## src/rtl/jtvigil_rom_sched.sv

```systemverilog
// Graphics-ROM read-port scheduler: two tile-fetch requesters share one SDRAM port,
// each with a single-word cache so repeated reads of one address never touch SDRAM.
module jtvigil_rom_sched #(
  parameter int               AW0     = 17,
  parameter int               AW1     = 18,
  parameter int               AWO     = 22,
  parameter logic [AWO-1:0]   OFFSET0 = '0,
  parameter logic [AWO-1:0]   OFFSET1 = '0,
  parameter int               PRIO    = 0
) (
  input  logic            clk,
  input  logic            rst_n,
  input  logic [AW0-1:0]  rom0_addr,
  input  logic            rom0_cs,
  output logic [31:0]     rom0_data,
  output logic            rom0_ok,
  input  logic [AW1-1:0]  rom1_addr,
  input  logic            rom1_cs,
  output logic [31:0]     rom1_data,
  output logic            rom1_ok,
  output logic [AWO-1:0]  sdram_addr,
  output logic            sdram_cs,
  input  logic            sdram_ok,
  input  logic [31:0]     sdram_data
);

  localparam int LW     = (AW0 > AW1) ? AW0 : AW1;
  localparam int DATA_W = 32;

  typedef enum logic [1:0] {IDLE, BUSY, GAP} state_t;

  state_t              state_q;
  logic                sdram_cs_q;
  logic [AWO-1:0]      sdram_addr_q;
  logic [DATA_W-1:0]   data0_q, data1_q;
  logic                valid0_q, valid1_q;
  logic [AW0-1:0]      last0_q;
  logic [AW1-1:0]      last1_q;
  logic [LW-1:0]       lat_addr_q;
  logic                rr_q;
  logic                owner_q;

  logic                hit0, hit1;
  logic                need0, need1;
  logic                pick1_d;
  logic [LW-1:0]       req_addr_d;
  logic [AWO-1:0]      sdram_addr_d;

  function automatic logic [AWO-1:0] map_addr(input logic [LW-1:0] a,
                                               input logic [AWO-1:0] off);
    return off + AWO'(a);
  endfunction

  assign hit0  = valid0_q & (rom0_addr == last0_q);
  assign hit1  = valid1_q & (rom1_addr == last1_q);
  assign need0 = rom0_cs & ~hit0;
  assign need1 = rom1_cs & ~hit1;

  // Req 1 wins when it is the only one missing, or on a tie when round-robin favours it.
  assign pick1_d      = need1 & (~need0 | ((PRIO == 0) & rr_q));
  assign req_addr_d   = pick1_d ? LW'(rom1_addr) : LW'(rom0_addr);
  assign sdram_addr_d = pick1_d ? map_addr(req_addr_d, OFFSET1)
                                : map_addr(req_addr_d, OFFSET0);

  always_ff @(posedge clk or negedge rst_n) begin
    if (!rst_n) begin
      state_q      <= IDLE;
      sdram_cs_q   <= 1'b0;
      sdram_addr_q <= '0;
      data0_q      <= '0;
      data1_q      <= '0;
      valid0_q     <= 1'b0;
      valid1_q     <= 1'b0;
      last0_q      <= '0;
      last1_q      <= '0;
      lat_addr_q   <= '0;
      rr_q         <= 1'b0;
      owner_q      <= 1'b0;
    end else begin
      case (state_q)
        IDLE: begin
          if (need0 | need1) begin
            owner_q      <= pick1_d;
            lat_addr_q   <= req_addr_d;
            sdram_addr_q <= sdram_addr_d;
            sdram_cs_q   <= 1'b1;
            state_q      <= BUSY;
          end
        end
        BUSY: begin
          // The cache tag comes from the latched address, so a requester changing
          // its address mid-fetch can never get data tagged with the new one.
          if (sdram_ok) begin
            if (owner_q) begin
              data1_q  <= sdram_data;
              last1_q  <= AW1'(lat_addr_q);
              valid1_q <= 1'b1;
            end else begin
              data0_q  <= sdram_data;
              last0_q  <= AW0'(lat_addr_q);
              valid0_q <= 1'b1;
            end
            sdram_cs_q <= 1'b0;
            rr_q       <= ~owner_q;
            state_q    <= GAP;
          end
        end
        GAP: begin
          state_q <= IDLE;
        end
        default: begin
          state_q    <= IDLE;
          sdram_cs_q <= 1'b0;
        end
      endcase
    end
  end

  assign rom0_data  = data0_q;
  assign rom1_data  = data1_q;
  assign rom0_ok    = rom0_cs & hit0;
  assign rom1_ok    = rom1_cs & hit1;
  assign sdram_cs   = sdram_cs_q;
  assign sdram_addr = sdram_addr_q;

endmodule

```

## config.mk

```make
export PLATFORM = asap7
export DESIGN_NAME = jtvigil_rom_sched
export DESIGN_NICKNAME = d
export VERILOG_FILES = /design/src/rtl/jtvigil_rom_sched.sv
export SDC_FILE = /design/constraint.sdc
export NUM_CORES = 1
export LEC_CHECK = 0
export ABC_AREA = 1
export BUFFER_PORTS_ARGS = -buffer_cell BUFx3_ASAP7_75t_R
export CAP_MARGIN = 10
export CORE_MARGIN = 1.5
export CORE_UTILIZATION = 55
export CORNER = BC
export DETAILED_ROUTE_END_ITERATION = 7
export GPL_TIMING_DRIVEN = 1
export PLACE_DENSITY = 0.83
export REMOVE_ABC_BUFFERS = 1
export SYNTH_ARGS = -nofsm -noshare
export SYNTH_HDL_FRONTEND = slang
export SYNTH_SLANG_ARGS = --single-unit
```

## constraint.sdc

```tcl
# times in ps, capacitances in fF
create_clock -name clk -period 260 [get_ports clk]
set_input_delay 13 -clock clk [delete_from_list [all_inputs] [get_ports clk]]
set_output_delay 13 -clock clk [all_outputs]
set_load 3 [all_outputs]
```

==> results of run 1 <==
[flip-flops by register name, indices dropped and copies added (netlist names)]
name        count
last0_q        17
rr_q            1
rom0_data      32
valid0_q        1
state_q         2
sdram_cs        1
valid1_q        1
owner_q         1
rom1_data      32
last1_q        18
lat_addr_q     18
[critical path: cells and delay by family, from the launching register on]
kind	cells	cell delay (ps)
AO/OA/AOI/OAI	4	54
XOR/XNOR	1	27
buffers and inverters	3	62
AND/OR/NAND/NOR	4	36
flip-flops	1	54
[metal layers]
metal	GRT usage	vias to the layer above	part of all wire
M1	-	3067	-
M2	0.261	4528	0.30
M3	0.259	856	0.50
M4	0.0571	94	0.17
M5	0.0234	0	0.027
M6	0	0	0
M7	0	-	0
[cell usage in the layout (no fill, tap or decap), drive strengths merged, types with 13 or more instances in the layout]
master and count:
BUF 457, DFFASRHQN 124, TIEHI 124, INV 119, NAND2 90, AO21 57
OA21 51, NOR2 51, AND3 41, OAI21 39, XOR2 22, XNOR2 13
[final timing paths]
| check | from | end | slack, ps | cells past startpoint |
|---|---|---|---|---|
| worst max-delay path | last1_q[7] | lat_addr_q[0] | 8 | 12 |
| worst min register to register | valid1_q | valid1_q | 43 | 1 |
| max in group asynchronous | rst_n | rom1_data[1] | 183 | 5 |
| worst max register to register | last1_q[7] | lat_addr_q[0] | 8 | 12 |
| min in group clk | rom1_addr[9] | lat_addr_q[9] | 2 | 6 |
| worst min-delay path | rst_n | lat_addr_q[13] | -0.7 | 5 |
[power breakdown]
group          switching (mW)  internal (mW)  total [mW]
clock                   0.332          0.447       0.778
sequential              0.228           1.21        1.44
combinational            1.24           1.26        2.50
total                    1.80           2.92        4.72
[repair_timing]
item,CTS,global route
gates resized for setup,0,2
hold buffers,217,29
setup endpoints to repair,0,4
setup buffers,0,13
hold endpoints to repair,136,13
[logic make-up after synthesis]
kind of cell	after synthesis	synth area share
and+or+nand+nor	206	0.197
buffers and inverters	142	0.0785
DFF	124	0.492
xor gates and xnor gates	35	0.0593
AOI/OAI and AO/OA	159	0.172
other	2	0.000916
[stage by stage]
step	TNS (ps)	std cells	instance area, µm²	utilization	hold slack (ps)
6_report	0	1325	142	0.832	-0.750
3_5_place_dp	0	1034	117	0.688	29.5
2_1_floorplan	-6181	760	98.3	-	-3.90
3_3_place_gp	0	1034	117	0.688	29.1
4_1_cts	0	1283	138	0.812	-30.1
5_1_grt	-0.583	1325	142	0.832	0.345
[layout make-up]
cell class,instances,area share
sequential,124,0.332
inverter,108,0.0339
tie,128,0.0396
clock inverter,12,0.00876
multi-input combinational,400,0.289
clock buffer,20,0.0276
timing repair buffer,437,0.249
tap,96,0.0198
==> results.md, run 1 <==
- Port Buffer Count: 156
- Relative slew margins: 0.451
- Top post-synthesis cells by area: DFFASRHQNx1 (49%), NAND2x1 (8.2%), OA21x2 (5.5%), AO21x1 (5.2%), INVx1 (4.8%)
- Hold Crit Class: input pin to asynchronous set/reset pin
- Final Setup Violations: 0
- Power Density: 33300 mW/mm²
- Maxcap violations: 0
- CTS root buf: BUFx4
- Pre-CTS setup slack: 16.4 ps
- CTS H-tree depth: 4
- Actual slew at the worst max-slew pin: 176 ps
- Async S/R FF share, synth: 1.00
- Status: complete, but fails checks
- Post-synth top cells: DFFASRHQNx1 (124), INVx1 (104), NAND2x1 (89), AO21x1 (57), OA21x2 (51)
- CTS Buf Count: 17
- Overall Power: 4.72 mW
- Type of origin of the critical path: register
- Number of antenna diodes: 0
- DP HPWL: 1.65 mm
- Via count: 8545
- Routed WL per cell: 2.05 µm
- Die Ht: 16.2 µm
- Fin crit period: 252 ps
- Initial drt markers: 195
- Crit path cell chain: XNOR2x2 -> NOR2x1 -> NAND2x1 -> NOR2x1 -> NAND2x1 -> OAI21x1 -> AOI21x1 -> BUFx5 -> OAI21x1 -> BUFx2 -> OAI21x1 -> BUFx2
- CP max-delay cell: DFFASRHQNx1
- First-pass GRT wire length: 4.14 mm
- Later-pin clock latency in the skew report: 62 ps
- Failing checks: hold timing
- Predominant post-synthesis flop cell: DFFASRHQNx1
- Critical Path AT: 298 ps
- ANT nets after route: 0
- Post-Syn Area: 95.5 µm²
- Vias in the first global route: 7907
- DRC errors left: 0
- Drt first pass iters: 4
- Multi-input logic area: 40.9 µm²
- FF/Latch Area: 47.0 µm²
- Area leader, netlist: DFFASRHQNx1
- P_leak: 76.0 nW
- Post-synth cell types: 32
- M2 WL: 815 µm
- Largest net degree at the start of global routing: 51
- Yosys warnings: 1
- Via density: 6.45
- Worst hold slack: -0.750 ps
- Die span in x: 16.2 µm
- M4 WL: 456 µm
- CP peak stage delay: 54 ps
- Clock Pin Slew Worst Setup and Hold Paths: 13 ps
- Placer Congestion: 0.577
- Setup crit end kind: register
- Final clock skew: 4.72 ps
- # fillers: 674
- Nets: 1288
- GRT overflow: 0
- IO Pins: 161
- Top-area cell type share of the netlist area: 0.492
- Final WS setup: 7.97 ps
- Share of cells above drive strength 1: 0.466
- Max Buffers Root-to-Sink: 2
- CP Max Fanout: 12
- Flops & latches, synth: 124
- Seq/Total Area, Yosys: 0.492
- Routed M3 length: 1.37 mm
- Setup CP Type: register to register
- Cell count after synthesis: 668
- Initial Utilization: 0.561
- Core area: 170 µm²
- Die area: 262 µm²
- Mean area per synthesized cell: 0.143 µm²
- Max Slew Vio Count: 0
- TritonCTS clock tree: built
- Worst VDD drop: 9390 µV
- Layout area overhead: 48.3%
- Crit path required time: 306 ps
- Total Routing Usage GR: 0.123
- Maximum clock frequency: 3.97 GHz
- Final period util: 0.969
- Clock sink count: 124
- Row count: 48
- Routed WL: 2.72 mm
- Count leader, synth: DFFASRHQNx1
- Hold Vio Cnt, Final: 2
- Top cell by count, worst path: OAI21x1
Note: power is estimated with default switching activity, not from simulation.
==> run 2, diff against run 1 <==
--- a/config.mk
+++ b/config.mk
@@ -8,7 +8,6 @@
 export ABC_AREA = 1
 export BUFFER_PORTS_ARGS = -buffer_cell BUFx3_ASAP7_75t_R
 export CAP_MARGIN = 10
-export CORE_MARGIN = 1.5
 export CORE_UTILIZATION = 55
 export CORNER = BC
 export DETAILED_ROUTE_END_ITERATION = 7
==> run 2 against run 1 <==
The flow now finishes without violations; maximum frequency grew 1.9%; wire length down 3.5%; register-to-register slack better by 5 ps; critical path type is now register to output pin.
==> results.md, run 2 (synthesized netlist as in run 1, its figures left out) <==
- Hold Vio Cnt, Final: 0
- Placed inst area: 117 µm²
- Hold Crit Class: input pin to register
- Max Slew Vio Count: 0
- IO Pins: 161
- Crit path cell chain: XNOR2x2 -> INVx1 -> AND5x1 -> AND3x1 -> AND3x1 -> BUFx3
- ANT nets after route: 0
- Routed WL per cell: 2.00 µm
- RSZ-0062 raised after global routing: no
- Nets: 1275
- Maxcap violations: 0
- Type of origin of the critical path: register
- M2 WL: 791 µm
- DRC errors left: 0
- Share of cells above drive strength 1: 0.461
- DP HPWL: 1.53 mm
- FF/Latch Area: 47.0 µm²
- Relative slew margins: 0.254
- Net Switching: 1.78 mW
- Via count: 8394
- Routed M3 length: 1.36 mm
- Maximum clock frequency: 4.04 GHz
- Final period util: 0.952
- Die span in x: 15.2 µm
- Combinational Power Share: 0.515
- Routed WL: 2.62 mm
- Via density: 6.40
- Critical Path AT: 234 ps
- Status: finished, final reports clean
- Port Buffer Count: 156
- CTS root buf: BUFx4
- Multi-input logic area: 40.9 µm²
- Worst VDD drop: 10700 µV
- # fillers: 690
- Final Setup Violations: 0
- Drt first pass iters: 4
- Largest net degree at the start of global routing: 61
- Seq pwr share: 0.311
- GRT overflow: 0
- Worst hold slack: 1.03 ps
- Post_cts resized: 0
- First-pass GRT wire length: 4.04 mm
- Initial drt markers: 289
- Later-pin clock latency in the skew report: 63 ps
- Die Ht: 15.2 µm
- Most common cell after layout, fill and taps aside: BUFx2
- Setup crit end kind: output pin
- Clk pwr share: 0.174
- Row count: 48
- Power Density: 33300 mW/mm²
- Die area: 230 µm²
- Most frequent cells in the layout: BUFx2 (247), BUFx3 (171), DFFASRHQNx1 (124), TIEHIx1 (124), INVx1 (104)
- Initial Utilization: 0.561
- Number of antenna diodes: 0
- Max Buffers Root-to-Sink: 2
- Pint: 2.89 mW
- Final clock skew: 4.67 ps
- Fin util: 0.824
- CTS Buf Count: 17
- Setup CP Type: register to output pin
- CTS H-tree depth: 4
- Cell area after layout: 140 µm²
- Clock Pin Slew Worst Setup and Hold Paths: 12 ps
- M4 WL: 406 µm
- Total Routing Usage GR: 0.139
- Sum Neg Setup Slack: 0 ps
- Clock sink count: 124
- Sw Share: 0.381
- CP max-delay cell: DFFASRHQNx1
- Core area: 170 µm²
- P_leak: 74.7 nW
- CP Max Fanout: 2
- Placer Congestion: 0.599
- Layout area overhead: 46.7%
- Vias in the first global route: 7937
- Crit path required time: 247 ps
- Fin crit period: 247 ps
- CP peak stage delay: 47 ps
- Top cell by count, worst path: AND3x1
- TritonCTS clock tree: built
- Actual slew at the worst max-slew pin: 239 ps
[run 2: cell count changes in the layout (fill, tap and decap cells not counted), sizes merged]
cell / previous run / this run
BUF: 457 / 445
CKINVDC: 1 / 0
[run 2: critical path, delay by kind of cell, from the launching register on]
kind | cells | cell delay, ps
buf+inv | 2 | 26
xor+xnor | 1 | 31
flops | 1 | 47
simple gates | 3 | 67
[run 2: final cells by class]
| class | instances | share of cell area |
|---|---|---|
| clock buffers | 21 | 0.0299 |
| clock inverters | 11 | 0.00708 |
| inverters | 108 | 0.0342 |
| multi-input cells | 400 | 0.292 |
| flip-flops and latches | 124 | 0.336 |
| well taps | 96 | 0.0200 |
| tie cells | 128 | 0.0400 |
| repair buffers | 424 | 0.242 |
[run 2: final timing paths]
path	start	cells after the start	slack (ps)	endpoint
worst max-delay path	last0_q[15]	6	13	rom0_ok
worst min-delay path	rom0_cs	6	1	lat_addr_q[1]
worst max register to register	last1_q[0]	11	13	lat_addr_q[7]
worst min register to register	valid1_q	1	42	valid1_q
max in group asynchronous	rst_n	5	167	rom1_data[15]
min in group asynchronous	rst_n	5	5	rom1_data[25]
[run 2: through the flow]
| step | cells | power (mW) | worst slack (ps) |
|---|---|---|---|
| floorplan | 760 | 2.97 | -78.1 |
| global placement | 1031 | 3.57 | 16.0 |
| detailed placement | 1031 | 3.59 | 11.3 |
| CTS | 1277 | 4.58 | 9.33 |
| global route | 1312 | 4.78 | 5.29 |
| finish | 1312 | 4.67 | 12.6 |
[run 2: power by group through the flow]
stage          logic, mW  clock network, mW  registers [mW]
2_1_floorplan       1.52                  0            1.45
5_1_grt             2.49              0.833            1.46
4_1_cts             2.34              0.809            1.44
3_5_place_dp        2.14                  0            1.45
3_3_place_gp        2.13                  0            1.45
6_report            2.41              0.811            1.45
[run 2: what timing repair did]
action / CTS / global route
setup buffers: 0 / 2
endpoints found under the hold margin: 147 / 17
hold buffers: 214 / 33
endpoints found under the setup margin: 0 / 15
[run 2: layer usage]
metal	global-route usage	share of wire	vias to the layer above
M5	0.0253	0.024	0
M4	0.0607	0.15	90
M3	0.302	0.52	788
M2	0.290	0.30	4476
M7	0	0	-
M6	0	0	0
M1	-	-	3040
